File: src/rtl/sound_pkg.sv
// Shared types and default widths for the sound-effect path: scheduler, ROM loader, tone generator.
// Latency: none (types and constants only).
// Backpressure: none (types and constants only).
package sound_pkg;

    localparam int DEF_NREQ    = 4;
    localparam int DEF_PSIZE   = 24;
    localparam int DEF_DSIZE   = 8;
    localparam int DEF_AW      = 6;
    localparam int DEF_SEG_LEN = 16;

    // Sequencer states; anything other than IDLE counts as busy.
    typedef enum logic [1:0] {
        IDLE,
        FETCH,
        LOAD,
        PLAY
    } snd_state_t;

    // One sound ROM word. A dur of zero marks the end of a segment.
    typedef struct packed {
        logic [DEF_PSIZE-1:0] period;
        logic [DEF_DSIZE-1:0] dur;
    } sound_entry_t;

endpackage

File: src/rtl/sound_sched_prio_enc.sv
// Highest-index priority encoder: idx is the top set bit of req, vld when any bit is set.
// Latency: combinational, zero cycles.
// Backpressure: none, pure function of its input.
module prio_enc #(
    parameter int N = 4,
    parameter int W = (N > 1) ? $clog2(N) : 1
) (
    input  logic [N-1:0] req,
    output logic [W-1:0] idx,
    output logic         vld
);

    // Scan upward so the last hit, the highest index, wins.
    always_comb begin
        idx = '0;
        vld = 1'b0;
        for (int i = 0; i < N; i++) begin
            if (req[i]) begin
                idx = W'(i);
                vld = 1'b1;
            end
        end
    end

endmodule

File: src/rtl/sound_sched.sv
// Arbitrates one-shot sound requests and steps through the winner's ROM segment, driving tone_per.
// Latency: req at edge N -> ROM fetch after N+1 -> tone_per valid after N+3.
// Backpressure: none; requests latch into pending, equal or higher priority preempts during PLAY.
module sound_sched
    import sound_pkg::*;
#(
    parameter int NREQ    = DEF_NREQ,
    parameter int PSIZE   = DEF_PSIZE,
    parameter int DSIZE   = DEF_DSIZE,
    parameter int AW      = DEF_AW,
    parameter int SEG_LEN = DEF_SEG_LEN,
    localparam int IDW    = $clog2(NREQ)
) (
    input  logic                   clk,
    input  logic                   reset,
    input  logic                   tick,
    input  logic [NREQ-1:0]        req,
    output logic [AW-1:0]          rom_addr,
    output logic                   rom_en,
    input  logic [PSIZE+DSIZE-1:0] rom_data,
    output logic [PSIZE-1:0]       tone_per,
    output logic                   busy,
    output logic [IDW-1:0]         active_id,
    output logic                   seq_done
);

    localparam int OW = $clog2(SEG_LEN);
    localparam int CW = DSIZE + 4;

    localparam logic [CW-1:0] CNT_ONE  = CW'(1);
    localparam logic [OW-1:0] OFF_ONE  = OW'(1);
    localparam logic [OW-1:0] OFF_LAST = OW'(SEG_LEN - 1);

    snd_state_t      state;
    logic [NREQ-1:0] pending;
    logic [OW-1:0]   offset;
    logic [CW-1:0]   dur_cnt;
    logic [CW-1:0]   dur_lim;

    logic [IDW-1:0]  winner;
    logic            win_vld;
    logic [NREQ-1:0] win_mask;
    logic            launch;
    logic [PSIZE-1:0] ent_period;
    logic [DSIZE-1:0] ent_dur;

    // Segments are power-of-two aligned, so the address is a plain concatenation.
    function automatic logic [AW-1:0] seg_addr(input logic [IDW-1:0] id, input logic [OW-1:0] off);
        return AW'({id, off});
    endfunction

    prio_enc #(
        .N (NREQ),
        .W (IDW)
    ) u_prio_enc (
        .req (pending),
        .idx (winner),
        .vld (win_vld)
    );

    assign ent_period = rom_data[PSIZE+DSIZE-1:DSIZE];
    assign ent_dur    = rom_data[DSIZE-1:0];
    assign win_mask   = NREQ'(1) << winner;
    assign busy       = (state != IDLE);

    // Start a segment from IDLE, or preempt mid-note when the winner is not lower priority.
    always_comb begin
        launch = 1'b0;
        if (win_vld) begin
            if (state == IDLE) begin
                launch = 1'b1;
            end else if (state == PLAY && winner >= active_id) begin
                launch = 1'b1;
            end
        end
    end

    // Sequencer: pending capture, segment launch, per-note fetch/load/play and termination.
    always_ff @(posedge clk or posedge reset) begin
        if (reset) begin
            state     <= IDLE;
            pending   <= '0;
            offset    <= '0;
            tone_per  <= '0;
            active_id <= '0;
            seq_done  <= 1'b0;
            rom_en    <= 1'b0;
            rom_addr  <= '0;
            dur_cnt   <= '0;
            dur_lim   <= '0;
        end else begin
            rom_en   <= 1'b0;
            seq_done <= 1'b0;
            // A same-cycle request from the launched requester is absorbed.
            pending  <= launch ? ((pending | req) & ~win_mask) : (pending | req);

            if (launch) begin
                // tone_per is left alone so a preempted note keeps sounding until the new LOAD.
                active_id <= winner;
                offset    <= '0;
                rom_en    <= 1'b1;
                rom_addr  <= seg_addr(winner, '0);
                state     <= FETCH;
            end else begin
                case (state)
                    IDLE: begin
                    end
                    FETCH: begin
                        state <= LOAD;
                    end
                    LOAD: begin
                        if (ent_dur == '0) begin
                            tone_per <= '0;
                            seq_done <= 1'b1;
                            state    <= IDLE;
                        end else begin
                            // A zero period with nonzero dur is a timed rest.
                            tone_per <= ent_period;
                            dur_lim  <= {ent_dur, 4'b0000};
                            dur_cnt  <= '0;
                            state    <= PLAY;
                        end
                    end
                    PLAY: begin
                        if (tick) begin
                            if (dur_cnt == dur_lim - CNT_ONE) begin
                                if (offset == OFF_LAST) begin
                                    // Last slot of the segment ends it without a further fetch.
                                    tone_per <= '0;
                                    seq_done <= 1'b1;
                                    state    <= IDLE;
                                end else begin
                                    offset   <= offset + OFF_ONE;
                                    rom_en   <= 1'b1;
                                    rom_addr <= seg_addr(active_id, offset + OFF_ONE);
                                    state    <= FETCH;
                                end
                            end else begin
                                dur_cnt <= dur_cnt + CNT_ONE;
                            end
                        end
                    end
                    default: begin
                        state <= IDLE;
                    end
                endcase
            end
        end
    end

endmodule

File: config.mk
export PLATFORM = asap7
export DESIGN_NAME = sound_sched
export DESIGN_NICKNAME = d
export VERILOG_FILES = /design/src/rtl/sound_pkg.sv /design/src/rtl/sound_sched_prio_enc.sv /design/src/rtl/sound_sched.sv
export SDC_FILE = /design/constraint.sdc
export NUM_CORES = 1
export LEC_CHECK = 0
export BUFFER_PORTS_ARGS = -buffer_cell BUFx2_ASAP7_75t_R
export CAP_MARGIN = 20
export CELL_PAD_IN_SITES_DETAIL_PLACEMENT = 0
export CELL_PAD_IN_SITES_GLOBAL_PLACEMENT = 1
export CORE_MARGIN = 1.2
export CORE_UTILIZATION = 30
export CORNER = BC
export CTS_CLUSTER_DIAMETER = 30
export DETAILED_ROUTE_END_ITERATION = 8
export GPL_ROUTABILITY_DRIVEN = 0
export PLACE_DENSITY_LB_ADDON = 0.12
export SLEW_MARGIN = 20
export SYNTH_ARGS = -nofsm -noshare
export SYNTH_HDL_FRONTEND = slang
export SYNTH_HIERARCHICAL = 1
export SYNTH_MINIMUM_KEEP_SIZE = 0
export SYNTH_SLANG_ARGS = --single-unit
File: constraint.sdc
# times in ps, capacitances in fF
create_clock -name clk -period 610 [get_ports clk]
set_input_delay 91.5 -clock clk [delete_from_list [all_inputs] [get_ports clk]]
set_output_delay 91.5 -clock clk [all_outputs]
set_load 3 [all_outputs]
File: asap7_excerpts/config.mk
# From asap7/config.mk (excerpt)
# The design's config.mk overrides what is set with ?=.
export DONT_USE_CELLS          = *x1p*_ASAP7* *xp*_ASAP7*
export DONT_USE_CELLS          += SDF* ICG*
export MIN_ROUTING_LAYER       ?= M2
export MIN_CLK_ROUTING_LAYER   ?= M4
export MAX_ROUTING_LAYER       ?= M7
File: asap7_excerpts/tech.lef
# From asap7/lef/asap7_tech_1x_201209.lef (excerpt)
LAYER M2
  TYPE ROUTING ;
  DIRECTION HORIZONTAL ;
  WIDTH 0.018 ;
  PITCH 0.045 0.036 ;
END M2
LAYER M3
  TYPE ROUTING ;
  DIRECTION VERTICAL ;
  PITCH 0.036 ;
  WIDTH 0.018 ;
END M3
LAYER M4
  TYPE ROUTING ;
  DIRECTION HORIZONTAL ;
  PITCH 0.048 ;
  WIDTH 0.024 ;
END M4
LAYER M5
  TYPE ROUTING ;
  DIRECTION VERTICAL ;
  PITCH 0.048 ;
  WIDTH 0.024 ;
END M5
LAYER M6
  TYPE ROUTING ;
  DIRECTION HORIZONTAL ;
  PITCH 0.064 ;
  WIDTH 0.032 ;
END M6
LAYER M7
  TYPE ROUTING ;
  DIRECTION VERTICAL ;
  PITCH 0.064 ;
  WIDTH 0.032 ;
  TYPE ROUTING ;
  DIRECTION VERTICAL ;
END M7
# From asap7/lef/asap7sc7p5t_28_R_1x_220121a.lef (excerpt)
SITE asap7sc7p5t
  CLASS CORE ;
  SIZE 0.054 BY 0.270 ;
END asap7sc7p5t
File: asap7_excerpts/setRC.tcl
# From asap7/setRC.tcl (excerpt)
# Resistance in kohm and capacitance in fF, per um of wire. Final timing uses extracted values instead.
set_layer_rc -layer M2 -resistance 4.62311E-02 -capacitance 1.84542E-01
set_layer_rc -layer M3 -resistance 3.63251E-02 -capacitance 1.53955E-01
set_layer_rc -layer M4 -resistance 2.03083E-02 -capacitance 1.89434E-01
set_layer_rc -layer M5 -resistance 1.93005E-02 -capacitance 1.71593E-01
set_layer_rc -layer M6 -resistance 1.18619E-02 -capacitance 1.76146E-01
set_layer_rc -layer M7 -resistance 1.25311E-02 -capacitance 1.47030E-01
set_wire_rc -signal -resistance 3.23151E-02 -capacitance 1.73323E-01
set_wire_rc -clock -resistance 5.13971E-02 -capacitance 1.44549E-01
File: asap7_excerpts/cells.lib
/* An excerpt, not the whole library; the values are those that the flow read. It holds, for a
   selection of cell families, the type with the most total area after synthesis (run 1). Some cells
   of the worst setup path after layout (run 1) are included. Some of that path's arcs have their
   delay table, with only the index points near the path's slews and loads. Of an arc's conditions,
   only those that set its delay on the path are kept. The other tables are samples, cut to their
   first index points. Units and nominal conditions, the same in each file, are given once. Other
   cells, attributes and tables are omitted. */
/* asap7/lib/NLDM/asap7sc7p5t_AO_RVT_FF_nldm_211120.lib.gz */
library (asap7sc7p5t_AO_RVT_FF_nldm_211120) {
  delay_model : table_lookup;
  capacitive_load_unit (1,ff);
  leakage_power_unit : "1pW";
  time_unit : "1ps";
  voltage_unit : "1V";
  input_threshold_pct_fall : 50;
  input_threshold_pct_rise : 50;
  nom_temperature : 0;
  nom_voltage : 0.77;
  output_threshold_pct_fall : 50;
  output_threshold_pct_rise : 50;
  slew_lower_threshold_pct_fall : 10;
  slew_lower_threshold_pct_rise : 10;
  slew_upper_threshold_pct_fall : 90;
  slew_upper_threshold_pct_rise : 90;
  operating_conditions (PVT_0P77V_0C) {
    process : 1;
    temperature : 0;
    voltage : 0.77;
  }
  lu_table_template (delay_template_7x7_x1) {
    variable_1 : input_net_transition;
    variable_2 : total_output_net_capacitance;
  }
  cell (AO221x1_ASAP7_75t_R) {
    area : 0.1458;
    pin (Y) {
      direction : output;
      function : "(A1 * A2) + (B1 * B2) + (C)";
      timing () {
        related_pin : "B1";
        timing_sense : positive_unate;
        timing_type : combinational;
        when : "(A1 * !A2 * B2 * !C)";
        cell_rise (delay_template_7x7_x1) {
          index_1 ("5, 10");
          index_2 ("0.72, 1.44");
          values ( \
            "16.9394, 19.5447", \
            "18.2913, 20.8882" \
          );
        }
      }
    }
    pin (A1) {
      direction : input;
      capacitance : 0.524398;
      rise_capacitance : 0.51688;
      fall_capacitance : 0.524398;
    }
    pin (A2) {
      direction : input;
      capacitance : 0.490212;
      rise_capacitance : 0.487368;
      fall_capacitance : 0.490212;
    }
    pin (B1) {
      direction : input;
      capacitance : 0.570435;
      rise_capacitance : 0.570421;
      fall_capacitance : 0.570435;
    }
    pin (B2) {
      direction : input;
      capacitance : 0.537586;
      rise_capacitance : 0.537586;
      fall_capacitance : 0.532511;
    }
    pin (C) {
      direction : input;
      capacitance : 0.534412;
      rise_capacitance : 0.526688;
      fall_capacitance : 0.534412;
    }
  }
}
/* asap7/lib/NLDM/asap7sc7p5t_OA_RVT_FF_nldm_211120.lib.gz */
library (asap7sc7p5t_OA_RVT_FF_nldm_211120) {
  cell (OA21x2_ASAP7_75t_R) {
    area : 0.10206;
    leakage_power () {
      value : 118.393;
    }
    pin (Y) {
      direction : output;
      function : "(A1 * B) + (A2 * B)";
    }
    pin (A1) {
      direction : input;
      capacitance : 0.618357;
      rise_capacitance : 0.61012;
      fall_capacitance : 0.618357;
    }
    pin (A2) {
      direction : input;
      capacitance : 0.64849;
      rise_capacitance : 0.64849;
      fall_capacitance : 0.648421;
    }
    pin (B) {
      direction : input;
      capacitance : 0.636321;
      rise_capacitance : 0.636321;
      fall_capacitance : 0.629252;
    }
  }
}
/* asap7/lib/NLDM/asap7sc7p5t_SIMPLE_RVT_FF_nldm_211120.lib.gz */
library (asap7sc7p5t_SIMPLE_RVT_FF_nldm_250407) {
  lu_table_template (delay_template_7x7) {
    variable_1 : input_net_transition;
    variable_2 : total_output_net_capacitance;
  }
  cell (AND2x2_ASAP7_75t_R) {
    area : 0.08748;
    pin (Y) {
      direction : output;
      function : "(A * B)";
      timing () {
        related_pin : "A";
        timing_sense : positive_unate;
        timing_type : combinational;
        cell_fall (delay_template_7x7) {
          index_1 ("10, 20, 40");
          index_2 ("2.88, 5.76");
          values ( \
            "18.7461, 22.5859", \
            "22.0731, 25.917", \
            "27.4386, 31.3662" \
          );
        }
      }
      timing () {
        related_pin : "B";
        timing_sense : positive_unate;
        timing_type : combinational;
        cell_rise (delay_template_7x7) {
          index_1 ("80, 160");
          index_2 ("11.52, 23.04, 46.08, 92.16");
          values ( \
            "41.8233, 57.2419, 87.7866, 148.593", \
            "47.6557, 62.9111, 93.4601, 154.605" \
          );
        }
      }
    }
    pin (A) {
      direction : input;
      capacitance : 0.565527;
      rise_capacitance : 0.565527;
      fall_capacitance : 0.554236;
    }
    pin (B) {
      direction : input;
      capacitance : 0.577011;
      rise_capacitance : 0.576139;
      fall_capacitance : 0.577011;
    }
  }
  cell (AND5x1_ASAP7_75t_R) {
    area : 0.11664;
    pin (Y) {
      direction : output;
      function : "(A * B * C * D * E)";
      timing () {
        related_pin : "A";
        timing_sense : positive_unate;
        timing_type : combinational;
        cell_rise (delay_template_7x7) {
          index_1 ("10, 20, 40");
          index_2 ("5.76, 11.52, 23.04, 46.08");
          values ( \
            "39.8409, 55.7626, 86.2516, 146.653", \
            "42.3615, 58.2987, 88.7789, 149.186", \
            "46.6316, 62.6199, 93.1174, 153.531" \
          );
        }
      }
    }
    pin (A) {
      direction : input;
      capacitance : 0.565781;
      rise_capacitance : 0.563914;
      fall_capacitance : 0.565781;
    }
    pin (B) {
      direction : input;
      capacitance : 0.521039;
      rise_capacitance : 0.521039;
      fall_capacitance : 0.510908;
    }
    pin (C) {
      direction : input;
      capacitance : 0.519626;
      rise_capacitance : 0.519626;
      fall_capacitance : 0.508592;
    }
    pin (D) {
      direction : input;
      capacitance : 0.519304;
      rise_capacitance : 0.519304;
      fall_capacitance : 0.507665;
    }
    pin (E) {
      direction : input;
      capacitance : 0.560405;
      rise_capacitance : 0.560405;
      fall_capacitance : 0.547897;
    }
  }
  cell (NAND2x1_ASAP7_75t_R) {
    area : 0.08748;
    cell_leakage_power : 73.0228;
    leakage_power () {
      value : 73.0228;
    }
    pin (Y) {
      direction : output;
      function : "(!A) + (!B)";
    }
    pin (A) {
      direction : input;
      capacitance : 1.07898;
      rise_capacitance : 1.07898;
      fall_capacitance : 1.04531;
    }
    pin (B) {
      direction : input;
      capacitance : 1.08055;
      rise_capacitance : 1.07894;
      fall_capacitance : 1.08055;
    }
  }
  cell (OR3x1_ASAP7_75t_R) {
    area : 0.08748;
    cell_leakage_power : 72.8067;
    leakage_power () {
      value : 72.8067;
    }
    pin (Y) {
      direction : output;
      function : "(A) + (B) + (C)";
    }
    pin (A) {
      direction : input;
      capacitance : 0.653695;
      rise_capacitance : 0.653695;
      fall_capacitance : 0.652467;
    }
    pin (B) {
      direction : input;
      capacitance : 0.613187;
      rise_capacitance : 0.60146;
      fall_capacitance : 0.613187;
    }
    pin (C) {
      direction : input;
      capacitance : 0.646268;
      rise_capacitance : 0.633163;
      fall_capacitance : 0.646268;
    }
  }
  cell (XNOR2x2_ASAP7_75t_R) {
    area : 0.16038;
    pin (Y) {
      direction : output;
      function : "(A * B) + (!A * !B)";
      timing () {
        related_pin : "B";
        timing_sense : non_unate;
        timing_type : combinational;
        cell_rise (delay_template_7x7) {
          index_1 ("10, 20");
          index_2 ("1.44, 2.88, 5.76");
          values ( \
            "21.748, 24.0141, 28.081", \
            "24.3823, 26.647, 30.717" \
          );
        }
      }
    }
    pin (A) {
      direction : input;
      capacitance : 1.08224;
      rise_capacitance : 1.07583;
      fall_capacitance : 1.08224;
    }
    pin (B) {
      direction : input;
      capacitance : 1.01434;
      rise_capacitance : 1.01434;
      fall_capacitance : 0.918217;
    }
  }
}
/* asap7/lib/NLDM/asap7sc7p5t_SEQ_RVT_FF_nldm_220123.lib */
library (asap7sc7p5t_SEQ_RVT_FF_nldm_220123) {
  lu_table_template (delay_template_7x7) {
    variable_1 : input_net_transition;
    variable_2 : total_output_net_capacitance;
  }
  power_lut_template (passive_power_template_7x1) {
    variable_1 : input_transition_time;
  }
  cell (DFFASRHQNx1_ASAP7_75t_R) {
    area : 0.37908;
    leakage_power () {
      value : 190.671;
    }
    pin (QN) {
      direction : output;
      function : "IQN";
      timing () {
        related_pin : "CLK";
        timing_sense : non_unate;
        timing_type : rising_edge;
        cell_fall (delay_template_7x7) {
          index_1 ("10, 20, 40");
          index_2 ("2.88, 5.76, 11.52");
          values ( \
            "48.2945, 57.9249, 73.4601", \
            "51.0991, 60.73, 76.2625", \
            "55.2367, 64.8754, 80.4174" \
          );
        }
      }
    }
    pin (CLK) {
      direction : input;
      capacitance : 0.503152;
      rise_capacitance : 0.503152;
      fall_capacitance : 0.502958;
      internal_power () {
        when : "(!D * !RESETN * !SETN * !QN)";
        rise_power (passive_power_template_7x1) {
          index_1 ("5, 10");
          values ( \
            "0.3345, 0.32966" \
          );
        }
      }
    }
    pin (D) {
      direction : input;
      capacitance : 0.623429;
      rise_capacitance : 0.623429;
      fall_capacitance : 0.620511;
    }
    pin (RESETN) {
      direction : input;
      capacitance : 0.802909;
      rise_capacitance : 0.802909;
      fall_capacitance : 0.800303;
    }
    pin (SETN) {
      direction : input;
      capacitance : 1.16446;
      rise_capacitance : 1.16211;
      fall_capacitance : 1.16446;
    }
    ff (IQN,IQNN) {
      clear : "!SETN";
      clocked_on : "CLK";
      next_state : "!D";
      preset : "!RESETN";
    }
  }
}
# The excerpt's cells in the synthesized netlist (run 1)
# synth_cell_usage
cell_type,n,area_um2
DFFASRHQNx1,60,22.745
OA21x2,42,4.287
NAND2x1,40,3.499
OR3x1,35,3.062
AND2x2,19,1.662
AO221x1,8,1.166
XNOR2x2,4,0.642
AND5x1,5,0.583
other types (31),232,22.016
total,445,59.661

# Cell delays on the worst setup path of the routed design (run 1)
# Extracted parasitics: loads include the wires, and delays are computed at the effective capacitance, not at the whole load.
# layout_path_start
path_kind,reg-to-reg
launch_clock_arrival_ps,45.9
# layout_path_arcs
cell_type,arc,edge_in_out,wire_delay_in_ps,input_slew_ps,fanout,output_load_fF,arc_delay_ps,out_arrival_ps
DFFASRHQNx1,CLK to QN,rise to fall,0.0,15.5,5,5.14,56.9,102.8
AND2x2,A to Y,fall to fall,0.7,39.9,4,3.97,28.7,132.3
XNOR2x2,B to Y,fall to rise,0.4,14.8,1,0.66,21.8,154.5
AO221x1,B1 to Y,rise to rise,0.0,6.7,2,1.20,19.1,173.6
AND5x1,A to Y,rise to rise,0.1,12.4,20,22.76,81.4,255.1
AND2x2,B to Y,rise to rise,4.3,150.8,27,37.26,74.7,334.1
AO32x1,B1 to Y,rise to rise,5.1,127.3,1,0.87,35.2,374.4
# layout_path_end
arrival_ps,374.5
t_required_ps,641.9
slack_ps,267.4

==> results of run 1 <==
[area by class of cell]
type | count | area share, %
well taps | 102 | 4.32
tie cells | 60 | 3.81
inverters | 63 | 4.03
clock inverters | 2 | 0.212
clock buffers | 11 | 1.78
flip-flops and latches | 60 | 33.1
multi-input cells | 288 | 44.8
repair buffers | 75 | 7.99
[routing by layer]
| metal | GRT usage (%) | vias up |
|---|---|---|
| M1 | - | 1680 |
| M2 | 14.6 | 2502 |
| M3 | 12.3 | 197 |
| M4 | 2.54 | 51 |
| M5 | 1.82 | 0 |
| M6 | 0 | 0 |
| M7 | 0 | - |
[kinds of logic after synthesis]
kind of cell / count (synthesis) / share of synthesized area [%]
AO/OA/AOI/OAI: 121 / 23.5
XOR/XNOR: 9 / 2.44
buffers and inverters: 96 / 10.1
flip-flops: 60 / 38.1
other: 1 / 0.0733
AND/OR/NAND/NOR: 158 / 25.7
[sequential cells by signal, indices dropped and copies added (netlist names)]
register and flops:
rom_addr 6, state 2, dur_cnt 12, tone_per 24
dur_lim 8, seq_done 1, active_id 2, rom_en 1
pending 4
[power by group through the flow]
| stage | combinational (uW) | clock (uW) | sequential, uW |
|---|---|---|---|
| after floorplan | 428 | 0 | 263 |
| after global placement | 483 | 0 | 272 |
| after detailed placement | 484 | 0 | 272 |
| after CTS | 485 | 108 | 269 |
| after global routing | 506 | 112 | 274 |
| final | 479 | 105 | 268 |
[worst paths after layout]
kind,start,to,slack (ps),cells past startpoint
max in group asynchronous,reset,tone_per[6]$_DFFE_PP0P_,472,2
max,dur_lim[4]$_DFFE_PP0P_,seq_done$_DFF_PP0_,267,6
min reg2reg,rom_addr[3]$_DFFE_PP0P_,rom_addr[3]$_DFFE_PP0P_,43,1
min,rom_addr[3]$_DFFE_PP0P_,rom_addr[3]$_DFFE_PP0P_,43,1
max reg2reg,dur_lim[4]$_DFFE_PP0P_,seq_done$_DFF_PP0_,267,6
min in group asynchronous,reset,dur_lim[4]$_DFFE_PP0P_,87,2
[Yosys cell counts, types with 4 or more instances]
master	count	area (um^2)
AO221x1	8	1.17
INVx1	63	2.76
DFFASRHQNx1	60	22.7
BUFx2	20	1.46
OA211x2	8	0.933
OR2x2	5	0.437
OR4x1	7	0.714
NAND2x1	40	3.50
BUFx3	7	0.612
AND3x1	8	0.700
AO32x1	4	0.467
AO21x1	18	1.57
AND5x1	5	0.583
XNOR2x2	4	0.642
OAI21x1	26	3.03
OAI22x1	4	0.583
XOR2x2	4	0.642
NOR2x1	12	1.05
OR3x1	35	3.06
OA21x2	42	4.29
AND4x1	15	1.53
AND2x2	19	1.66
[metrics by stage]
stage / hold slack, ps / setup WS (ps) / std cells / util (%)
after floorplan: 39.8 / 353 / 504 / -
after global placement: 42.4 / 269 / 648 / 34.9
after detailed placement: 42.3 / 269 / 648 / 34.9
after CTS: 42.7 / 266 / 661 / 35.6
after global routing: 44.2 / 256 / 661 / 35.6
final: 42.8 / 267 / 661 / 35.6
==> results.env, run 1 <==
PATH_CELLS='AND2x2 > XNOR2x2 > AO221x1 > AND5x1 > AND2x2 > AO32x1'
COMB_POWER_SHARE_PCT=56.2
DIE_AREA_UM2=272
SWITCH_SHARE_PCT=43.4
CORE_AREA_UM2=193
DRT_ITER0_MARKERS=49
P_LEAK_uW=0.0347
CRITICALPATHCATEGORY='flip-flop to flip-flop'
P_INT_uW=483
GLOBAL_ROUTE.OVERFLOW_TOTAL=0
CLK_PIN_SLEW_WORST_PATHS_PS=16
DIE_X_UM=16.5
TRACK_USAGE_PCT=6.39
TOP_SIGNAL_LAYER_USED='M5'
HP-CLASS='flip-flop to flip-flop'
FINAL.MIN_CLOCK_PERIOD_PS=343
FIN_NETS=596
SYN_INST=445
POST_ROUTE_CELLS_DRIVE_ABOVE_1_SHARE_PCT=32.4
MAXIMUM_COUNT_OF_CLOCK_BUFFERS_ALONG_A_SINGLE_PATH=2
M3_LENGTH_UM=661
TIMING_MAX_TRANSITION_VIOLATIONS_FINAL=0
FINCLKSKEW_PS=2.40
DETAIL_ROUTE.VIAS_PER_CELL=6.70
WORSTSETUPENDPOINTTYPE='flip-flop'
DETAILROUTE.VIA_COUNT=4430
TIGHTEST_SLEW_PS=228
TOTAL_POWER_uW=853
TRITONCTS='built'
PLACEMENTROWS=51
H-TREE-DEPTH=3
POWER_DENSITY_OF_THE_PLACED_CELLS_nW_PER_UM2=12400
CTS.ROOT.BUFFER_CELL='BUFx4'
SYNTH-SEQ-AREA-SHARE_PCT=38.1
YOSYS.CELL_TYPES.COUNT=39
START_KIND='flip-flop'
CTS.SINKS=60
LAYOUT_COMMONEST_CELL='BUFx2'
GRT_PASS1_VIAS=4201
STATUS='complete, no violations'
MULTIINPUTGATEAREA_UM2=30.8
DIE_H_UM=16.5
BOUNDARYPINS=74
FF_LATCH_AREA_UM2=22.7
MAX_FREQ_MHz=2920
SEQUENTIALPOWERSHARE_PCT=31.5
SYNTH-ASYNC-RESET-RATIO_PCT=100
NFILLCELLS=995
FINAL_NON_FILLER_CELL_AREA_UM2=68.8
POST_SYNTH.CELL_AREA_AVG_UM2=0.134
DR_WL_M4_UM=96
CRIT_FAMILY='simple AND/OR/NAND/NOR gates'
MIN_PERIOD_OVER_PERIOD_PCT=56.2
ROUTED_WIRELENGTH_UM=1390
DRT_DRC_VIOLATIONS_LEFT=0
CTS-RESIZED-GATES=0
WORST-PATH-BUF-INV=0
SYNTH.FF_LATCH_COUNT=60
TIMING_HOLD_VIOLATIONS_FINAL=0
FIRSTDRTPASSITERS=4
NET-SWITCHING-POWER_uW=370
MAX-SLEW-MARGIN-REL_PCT=28.8
GLOBAL_ROUTE_WIRE_LENGTH_BEFORE_REPAIR_UM=2170
CPPEAKSTAGEDELAY_PS=81
CP_DATA_ARRIVAL_TIME_PS=375
START_UTIL_PCT=30.9
DETAIL_ROUTE.WIRELENGTH.M2_UM=581
MAX_CAP_VIOLATIONS=0
PLACE.DETAILED.HPWL_UM=940
SETUP-VIOLATIONS-FINAL=0
CTSHOLDBUFFERS=0
YOSYSWARNINGS=33
WORST_PATH_MOST_REPEATED_CELL='AND2x2'
ANTENNADIODECOUNT=0
TRITONCTS.NUM_BUFFERS=9
FINAL.SETUP.TNS_PS=0
UNREPAIRED_SETUP_ENDPOINTS_AFTER_GLOBAL_ROUTING='no'
AREA_GROWTH_PCT=15.3
INSERTION_DELAY_PS=46
CRIT_FANOUT=27
ANT_NETS=0
GRT_MAX_DEGREE=61
MOST_FREQUENT_CELLS_IN_THE_LAYOUT='74 x BUFx2, 62 x INVx1, 60 x DFFASRHQNx1, 60 x TIEHIx1, 42 x OA21x2'
STANDARD_CELL_WITH_THE_MAXIMUM_STAGE_DELAY_ON_THE_CRITICAL_PATH='AND5x1'
SYNTHESIS.AREA_UM2=59.7
NUMPORTBUFFERS=73
SYNTHFLOPTYPE='DFFASRHQNx1'
POWER_FRAC_CLOCK_PCT=12.3
DETAILED_PLACE.AREA_UM2=67.4
IRDROPWORSTVDD_V=0.00262
POST_DRT_WL_PER_CELL_UM=2.10
POST-CTS-SETUP-BUFFERS=0
WORST-ENDPOINT-REQUIRED_PS=642
Note: power is estimated with default switching activity, not from simulation.
==> run 2, diff against run 1 <==
--- a/config.mk
+++ b/config.mk
@@ -5,6 +5,7 @@
 export SDC_FILE = /design/constraint.sdc
 export NUM_CORES = 1
 export LEC_CHECK = 0
+export ABC_AREA = 1
 export BUFFER_PORTS_ARGS = -buffer_cell BUFx2_ASAP7_75t_R
 export CAP_MARGIN = 20
 export CELL_PAD_IN_SITES_DETAIL_PLACEMENT = 0
==> constraint.sdc (replaced) <==
# times in ps, capacitances in fF
create_clock -name clk -period 310 [get_ports clk]
set_input_delay 46.5 -clock clk [delete_from_list [all_inputs] [get_ports clk]]
set_output_delay 46.5 -clock clk [all_outputs]
set_load 3 [all_outputs]
==> run 2 against run 1 <==
Global-route usage down 0.83 points. Maximum frequency increased by 19%. Clock-buffer cell count rose by 2. Combinational power increased by 110%. Clock power rose by 120%. Die area decreased by 1.8%. Core utilization is 1.3 points higher. Register-to-register slack got worse by 250 ps. Non-clock buffer count rose by 11. First-iteration DRC count increased by 63%. Setup slack got worse by 250 ps.
==> results.env, run 2 <==
CPPEAKSTAGEDELAY_PS=67  # -14 ps
DETAILROUTE.VIA_COUNT=3901  # -12%
WORSTSETUPENDPOINTTYPE='flip-flop'
TIGHTEST_SLEW_PS=144  # -83.4 ps
START_UTIL_PCT=30.6  # -0.29 points
YOSYS-TOP-CELLS-AREA='DFFASRHQNx1 39%, NAND2x1 11%, OAI21x1 9.6%'
SYNTHESIS.AREA_UM2=58.4  # -2.1%
DIE_AREA_UM2=267  # -1.8%
SYNTH.FF_LATCH_COUNT=60  # unchanged
ANTENNADIODECOUNT=0  # unchanged
POST_DRT_WL_PER_CELL_UM=1.70  # -19%
CTS.ROOT.BUFFER_CELL='BUFx4'
PLACE.DETAILED.HPWL_UM=897  # -4.6%
CRIT_FANOUT=10  # -63%
SYN_INST=433  # -2.7%
PLACEMENTROWS=51  # unchanged
CTSHOLDBUFFERS=0  # unchanged
DETAILED_PLACE.AREA_UM2=68.7  # +1.9%
SYNTH-ASYNC-RESET-RATIO_PCT=100  # unchanged
INSERTION_DELAY_PS=46  # about the same
TRACK_USAGE_PCT=5.56  # -0.83 points
GLOBAL_ROUTE.OVERFLOW_TOTAL=0  # unchanged
MIN_PERIOD_OVER_PERIOD_PCT=93.0  # +37 points
HOLDPATHSTAGES=3  # +2
FINCLKSKEW_PS=3.19  # +0.788 ps
FINAL_NON_FILLER_CELL_AREA_UM2=70.5  # +2.4%
CP_DATA_ARRIVAL_TIME_PS=321  # -54 ps
RR_WORST_DEPTH=10  # +4
AREA_GROWTH_PCT=20.6
TIMING_HOLD_VIOLATIONS_FINAL=0  # unchanged
FINAL.MIN_CLOCK_PERIOD_PS=288  # -54.1 ps
HP-CLASS='primary input to flip-flop'
BOUNDARYPINS=74  # unchanged
POST_ROUTE_CELLS_DRIVE_ABOVE_1_SHARE_PCT=23.8  # -8.6 points
LAYOUT_COMMONEST_CELL='INVx1'
P_LEAK_uW=0.0329  # -5.1%
TOP_REGISTER='tone_per'
TOP_SIGNAL_LAYER_USED='M5'
DETAIL_ROUTE.WIRELENGTH.M2_UM=482  # -17%
UNREPAIRED_SETUP_ENDPOINTS_AFTER_GLOBAL_ROUTING='no'
IRDROPWORSTVDD_V=0.00481  # +84%
MOST_FREQUENT_CELLS_IN_THE_LAYOUT='78 x INVx1, 75 x BUFx2, 74 x NAND2x1'
PATH_CELLS='NAND3x2 > NOR3x2 > NAND2x1 > NAND3x1 > NAND2x1 > NAND3x1 > OAI21x1 > BUFx3 > NOR2x1 > NOR2x1'
LARGEST_REG_FLOPS=24  # unchanged
GRT_PASS1_VIAS=3906  # -7.0%
SYNTH-SEQ-AREA-SHARE_PCT=38.9  # +0.81 points
TIMING_MAX_TRANSITION_VIOLATIONS_FINAL=0  # unchanged
CTS-RESIZED-GATES=0  # unchanged
YOSYSWARNINGS=33  # unchanged
YOSYS.CELL_TYPES.COUNT=28  # -28%
DRT_DRC_VIOLATIONS_LEFT=0  # unchanged
M3_LENGTH_UM=546  # -17%
POST-CTS-SETUP-BUFFERS=0  # unchanged
STATUS='complete, no violations'
SYNTH.MOST_COMMON_CELL='INVx1'
MAX-SLEW-MARGIN-REL_PCT=54.9  # +26 points
LARGEST_REGISTERS='tone_per (24), dur_cnt (12), dur_lim (8)'
DETAIL_ROUTE.VIAS_PER_CELL=5.75  # -14%
DIE_H_UM=16.4  # -0.90%
CRIT_FAMILY='simple AND/OR/NAND/NOR gates'
WORST-ENDPOINT-REQUIRED_PS=342  # -300 ps
CRITICALPATHCATEGORY='flip-flop to flip-flop'
GLOBAL_ROUTE_WIRE_LENGTH_BEFORE_REPAIR_UM=1900  # -13%
NUMPORTBUFFERS=73  # unchanged
FIN_NETS=610  # +2.3%
NFILLCELLS=1002  # +0.70%
MAX_CAP_VIOLATIONS=0  # unchanged
CLK_PIN_SLEW_WORST_PATHS_PS=16  # about the same
YOSYSTOPAREACELL='DFFASRHQNx1'
H-TREE-DEPTH=3  # unchanged
SETUP-VIOLATIONS-FINAL=0  # unchanged
WORST-PATH-BUF-INV=1  # +1
DR_WL_M4_UM=64  # -33%
MAXIMUM_COUNT_OF_CLOCK_BUFFERS_ALONG_A_SINGLE_PATH=2  # unchanged
POWER_DENSITY_OF_THE_PLACED_CELLS_nW_PER_UM2=25000  # +100%
FIRSTDRTPASSITERS=4  # unchanged
CTS.SINKS=60  # unchanged
NETLIST.AREA_LEADER.SHARE_PCT=38.9  # +0.81 points
NETLIST_TOP_CELLS_COUNT='78 x INVx1, 74 x NAND2x1, 60 x DFFASRHQNx1, 48 x OAI21x1, 46 x NOR2x1'
ANT_NETS=0  # unchanged
DIE_X_UM=16.4  # -0.90%
FINAL.SETUP.TNS_PS=0  # unchanged
CORE_AREA_UM2=191  # -1.2%
ROUTED_WIRELENGTH_UM=1150  # -17%
STANDARD_CELL_WITH_THE_MAXIMUM_STAGE_DELAY_ON_THE_CRITICAL_PATH='DFFASRHQNx1'
MAX_FREQ_MHz=3470  # +19%
TRITONCTS='built'
FINAL_WORST_SETUP_SLACK_PS=21.5  # -246 ps
SYNTHFLOPTYPE='DFFASRHQNx1'
START_KIND='flip-flop'
DRT_ITER0_MARKERS=80  # +63%
PATH_DEPTH=10  # +4
POST_PLACE_WORST_SLACK_PS=22.7  # -247 ps
GRT_MAX_DEGREE=61  # unchanged
TRITONCTS.NUM_BUFFERS=9  # unchanged
POST_SYNTH.CELL_AREA_AVG_UM2=0.135  # +0.64%
run 2: cell count changes after synthesis, moves of 7 or more:
cell     previous run  this run
NAND3x1             3        20
OAI21x1            26        48
AO221x1             8         0
AOI21x1             3        23
OR3x1              35         0
NAND2x1            40        74
AND4x1             15         0
AND2x2             19         5
AND3x1              8         1
OA211x2             8         0
BUFx2              20         8
INVx1              63        78
OA21x2             42         3
NOR2x1             12        46
run 2: cell families after synthesis:
kind of cell / synth area share, %
flops: 38.9
other cells: 0.0749
compound gates: 18.2
buf+inv: 9.03
simple gates: 30.4
xor+xnor: 3.29
run 2: cell type report:
cell class,count,area (um^2),share of cell area (%)
tap,102,2.97,4.22
multi-input combinational,274,30.4,43.1
clock buffer,13,1.47,2.09
timing repair buffer,86,6.52,9.25
sequential,60,22.7,32.3
tie,60,2.62,3.73
inverter,80,3.53,5.01
clock inverter,3,0.233,0.331
run 2: worst paths after layout:
check                           slack [ps]                       end               startpoint
worst max-delay path                    22    dur_cnt[0]$_DFFE_PP0P_   dur_lim[6]$_DFFE_PP0P_
min in group asynchronous               37   tone_per[3]$_DFFE_PP0P_                    reset
worst max register to register          22    dur_cnt[0]$_DFFE_PP0P_   dur_lim[6]$_DFFE_PP0P_
max in group asynchronous              238    dur_lim[6]$_DFFE_PP0P_                    reset
worst min register to register          38   tone_per[9]$_DFFE_PP0P_  tone_per[9]$_DFFE_PP0P_
worst min-delay path                    11  tone_per[19]$_DFFE_PP0P_             rom_data[27]
run 2: through the flow:
step	utilization, %	std cells	hold WS (ps)	power [uW]
finish	36.9	678	11.5	1760
global route	36.9	678	8.61	1850
CTS	36.9	678	9.37	1780
detailed placement	36.0	662	38.1	1550
global placement	36.0	662	37.8	1550
floorplan	-	492	36.9	1390
run 2: worst register-to-register path: stages, from the launching register on:
cell	delay, ps
DFFASRHQNx1	67
NAND3x2	45
NOR3x2	25
NAND2x1	20
NAND3x1	11
NAND2x1	19
NAND3x1	19
OAI21x1	20
BUFx3	28
NOR2x1	14
NOR2x1	9
run 2: where the power goes:
part	switching, uW	leakage (uW)	internal, uW
clock	111	0.00132	118
combinational	639	0.0249	367
sequential	109	0.00674	418
total	859	0.0329	903
run 2: metal layers:
metal | track usage (%) | vias up
M2 | 12.6 | 2166
M7 | 0 | -
M3 | 10.5 | 124
M4 | 1.82 | 59
M6 | 0 | 0
M1 | - | 1552
M5 | 2.39 | 0
==> run 3, diff against run 2 <==
--- a/config.mk
+++ b/config.mk
@@ -11,15 +11,14 @@
 export CELL_PAD_IN_SITES_DETAIL_PLACEMENT = 0
 export CELL_PAD_IN_SITES_GLOBAL_PLACEMENT = 1
 export CORE_MARGIN = 1.2
-export CORE_UTILIZATION = 30
+export CORE_UTILIZATION = 40
 export CORNER = BC
 export CTS_CLUSTER_DIAMETER = 30
 export DETAILED_ROUTE_END_ITERATION = 8
 export GPL_ROUTABILITY_DRIVEN = 0
+export GPL_TIMING_DRIVEN = 0
 export PLACE_DENSITY_LB_ADDON = 0.12
 export SLEW_MARGIN = 20
 export SYNTH_ARGS = -nofsm -noshare
 export SYNTH_HDL_FRONTEND = slang
-export SYNTH_HIERARCHICAL = 1
-export SYNTH_MINIMUM_KEEP_SIZE = 0
 export SYNTH_SLANG_ARGS = --single-unit
==> run 3 against run 2 <==
Via count decreased by 3.6%. Synthesized area decreased by 5.1%. Final area decreased by 3.7%. Global-route usage increased by 1.2 points. Setup slack improved by 3.3 ps. Critical path depth increased by 2. Worst hold slack improved by 0.28 ps. Combinational power about the same. Die area decreased by 25%. Largest cell class unchanged. Largest power group unchanged.
==> results.env, run 3 <==
STATUS='complete, no violations'
DETAIL_ROUTE.VIAS_PER_CELL=5.86  # +1.8%
GRT_PASS1_VIAS=3842  # -1.6%
YOSYSWARNINGS=1  # -97%
FIN_NETS=592  # -3.0%
ANTENNADIODECOUNT=0  # unchanged
TIMING_MAX_TRANSITION_VIOLATIONS_FINAL=0  # unchanged
FINCLKSKEW_PS=3.26  # +0.0669 ps
CP_DATA_ARRIVAL_TIME_PS=316  # -5 ps
HP-CLASS='primary input to flip-flop'
DETAILROUTE.VIA_COUNT=3759  # -3.6%
P_LEAK_uW=0.0329  # -0.13%
SETUP-VIOLATIONS-FINAL=0  # unchanged
YOSYSTOPAREACELL='DFFASRHQNx1'
CORE_AREA_UM2=136  # -29%
CLK_PIN_SLEW_WORST_PATHS_PS=15  # about the same
CTSHOLDBUFFERS=0  # unchanged
SYNTH.MOST_COMMON_CELL='NAND2x1'
TRACK_USAGE_PCT=6.74  # +1.2 points
MIN_PERIOD_OVER_PERIOD_PCT=92.0  # -1.1 points
PLACE.DETAILED.HPWL_UM=812  # -9.5%
MAX_CAP_VIOLATIONS=0  # unchanged
PLACE.DETAILED.INSTANCES=628  # -5.1%
FINAL.MIN_CLOCK_PERIOD_PS=285  # -3.28 ps
GLOBAL_ROUTE_WIRE_LENGTH_BEFORE_REPAIR_UM=1700  # -10%
DIE_X_UM=14.2  # -13%
DETAIL_ROUTE.WIRELENGTH.M2_UM=397  # -18%
LAYOUT_COMMONEST_CELL='BUFx2'
PLACEMENTROWS=43  # -16%
CTS.ROOT.BUFFER_CELL='BUFx4'
INSERTION_DELAY_PS=46  # about the same
START_UTIL_PCT=40.7  # +10 points
POST-CTS-SETUP-BUFFERS=0  # unchanged
M3_LENGTH_UM=486  # -11%
TRITONCTS.NUM_BUFFERS=9  # unchanged
MAXIMUM_COUNT_OF_CLOCK_BUFFERS_ALONG_A_SINGLE_PATH=2  # unchanged
PATH_CELLS='NAND2x2 > INVx2 > NAND2x2 > NAND2x1 > XOR2x2 > NOR2x2 > NAND2x2 > OAI21x1 > AOI21x1 > BUFx6f > NAND2x2 > OAI21x1'
YOSYS.CELL_TYPES.COUNT=28  # unchanged
FINAL-INSTANCE-COUNT-EXCL-FILL=642  # -5.3%
POST_SYNTH.CELL_AREA_AVG_UM2=0.135  # +0.43%
MOST_FREQUENT_CELLS_IN_THE_LAYOUT='84 x BUFx2, 73 x NAND2x1, 65 x INVx1'
CRIT_FANOUT=10  # unchanged
WORSTSETUPENDPOINTTYPE='flip-flop'
MAX-SLEW-MARGIN-REL_PCT=68.8  # +14 points
YOSYS-TOP-CELLS-AREA='DFFASRHQNx1 41%, OAI21x1 12%, NAND2x1 12%'
FINAL.SETUP.TNS_PS=0  # unchanged
LARGEST_REG_FLOPS=24  # unchanged
NUMPORTBUFFERS=73  # unchanged
DIE_AREA_UM2=201  # -25%
CRIT_FAMILY='simple AND/OR/NAND/NOR gates'
MAX_FREQ_MHz=3510  # +1.2%
SYNTHFLOPTYPE='DFFASRHQNx1'
H-TREE-DEPTH=3  # unchanged
IRDROPWORSTVDD_V=0.00705  # +47%
WORST_PATH_MOST_REPEATED_CELL='NAND2x2'
LARGEST_REGISTERS='tone_per (24), dur_cnt (12), dur_lim (8)'
PATH_DEPTH=12  # +2
FINALCOREUTILIZATION_PCT=49.8  # +13 points
NETLIST_TOP_CELLS_COUNT='73 x NAND2x1, 66 x INVx1, 60 x DFFASRHQNx1, 58 x OAI21x1, 34 x NOR2x1'
NETLIST.AREA_LEADER.SHARE_PCT=41.0  # +2.1 points
CTS-RESIZED-GATES=0  # unchanged
TIMING_HOLD_VIOLATIONS_FINAL=0  # unchanged
FIRSTDRTPASSITERS=3  # -1
HOLDPATHSTAGES=3  # unchanged
DIE_H_UM=14.2  # -13%
SYNTH-ASYNC-RESET-RATIO_PCT=100  # unchanged
POWER_DENSITY_OF_THE_PLACED_CELLS_nW_PER_UM2=25500  # +2.0%
WORST-ENDPOINT-REQUIRED_PS=341  # -2 ps
SYNTH-SEQ-AREA-SHARE_PCT=41.0  # +2.1 points
RR_WORST_DEPTH=12  # +2
TOTAL_POWER_uW=1730  # -1.8%
POST_DRT_WL_PER_CELL_UM=1.59  # -6.4%
AREA_GROWTH_PCT=22.4
SYNTH.FF_LATCH_COUNT=60  # unchanged
DR_WL_M4_UM=76  # +19%
CRITICALPATHCATEGORY='flip-flop to flip-flop'
GRT_MAX_DEGREE=34  # -44%
TOP_REGISTER='tone_per'
SYN_INST=409  # -5.5%
ROUTED_WIRELENGTH_UM=1020  # -11%
POST_ROUTE_CELLS_DRIVE_ABOVE_1_SHARE_PCT=26.1  # +2.3 points
WORST-PATH-BUF-INV=2  # +1
DRT_DRC_VIOLATIONS_LEFT=0  # unchanged
GLOBAL_ROUTE.OVERFLOW_TOTAL=0  # unchanged
ANT_NETS=0  # unchanged
START_KIND='flip-flop'
CPPEAKSTAGEDELAY_PS=62  # -5 ps
TRITONCTS='built'
BOUNDARYPINS=74  # unchanged
STANDARD_CELL_WITH_THE_MAXIMUM_STAGE_DELAY_ON_THE_CRITICAL_PATH='DFFASRHQNx1'
TIGHTEST_SLEW_PS=99.7  # -44.6 ps
CTS.SINKS=60  # unchanged
SYNTHESIS.AREA_UM2=55.4  # -5.1%
UNREPAIRED_SETUP_ENDPOINTS_AFTER_GLOBAL_ROUTING='no'
DRT_ITER0_MARKERS=52  # -35%
==> run 3: cell types whose count changed in the layout (fill, tap and decap cells not counted), moves of 6 or more <==
cell | previous run | this run
AND3x1 | 1 | 9
NAND3x1 | 20 | 6
OAI21x1 | 48 | 58
AOI21x1 | 23 | 16
INVx1 | 78 | 65
NOR2x1 | 46 | 34
BUFx2 | 75 | 84
AND2x2 | 5 | 11
BUFx3 | 12 | 0
==> run 3: per-layer routing <==
metal / GRT usage, % / share of wire, % / vias up
M1: - / - / 1494
M2: 13.8 / 39 / 2063
M3: 13.1 / 48 / 144
M4: 3.07 / 7.4 / 58
M5: 3.23 / 6.0 / 0
M6: 0 / 0 / 0
M7: 0 / 0 / -
==> run 3: layout make-up <==
type	count	area, um^2
repair buffers	74	5.64
inverters	68	3.02
clock inverters	1	0.0729
flip-flops and latches	60	22.7
well taps	86	2.51
clock buffers	13	1.57
tie cells	60	2.62
plain buffers	16	1.60
multi-input cells	264	28.0
fillers	785	68.2
==> run 3: report_power, final <==
part	internal (uW)	switching (uW)
clock network	125	103
logic	384	598
registers	419	102
total	928	803
==> run 3: worst reg2reg max path, stage by stage, from the launching register on <==
cell and delay [ps]:
DFFASRHQNx1 62, NAND2x2 28, INVx2 13, NAND2x2 15
NAND2x1 12, XOR2x2 28, NOR2x2 11, NAND2x2 11
OAI21x1 9, AOI21x1 36, BUFx6f 30, NAND2x2 9
OAI21x1 6
==> run 3: worst paths after layout <==
| kind | from | to | slack (ps) |
|---|---|---|---|
| min in group asynchronous | reset | rom_addr[0]$_DFFE_PP0P_ | 19 |
| max in group asynchronous | reset | dur_lim[5]$_DFFE_PP0P_ | 229 |
| min | req[0] | pending[0]$_DFF_PP0_ | 12 |
| max | dur_lim[6]$_DFFE_PP0P_ | dur_cnt[0]$_DFFE_PP0P_ | 25 |
| min reg2reg | tone_per[6]$_DFFE_PP0P_ | tone_per[6]$_DFFE_PP0P_ | 38 |
| max reg2reg | dur_lim[6]$_DFFE_PP0P_ | dur_cnt[0]$_DFFE_PP0P_ | 25 |
==> run 3: cell families after synthesis <==
group / share of synthesized area, %
buffers and inverters: 8.31
XOR/XNOR: 3.81
AND/OR/NAND/NOR: 27.2
AO/OA/AOI/OAI: 19.6
flip-flops: 41.0
other: 0.0789
==> run 3: per-stage QoR <==
stage	hold WS, ps	setup slack, ps	instance area (um^2)
final	11.8	24.8	67.8
after global routing	9.55	13.3	67.8
after CTS	10.8	24.3	67.8
after detailed placement	38.1	26.7	66.2
after global placement	37.8	28.0	65.8
after floorplan	36.9	47.4	58.0
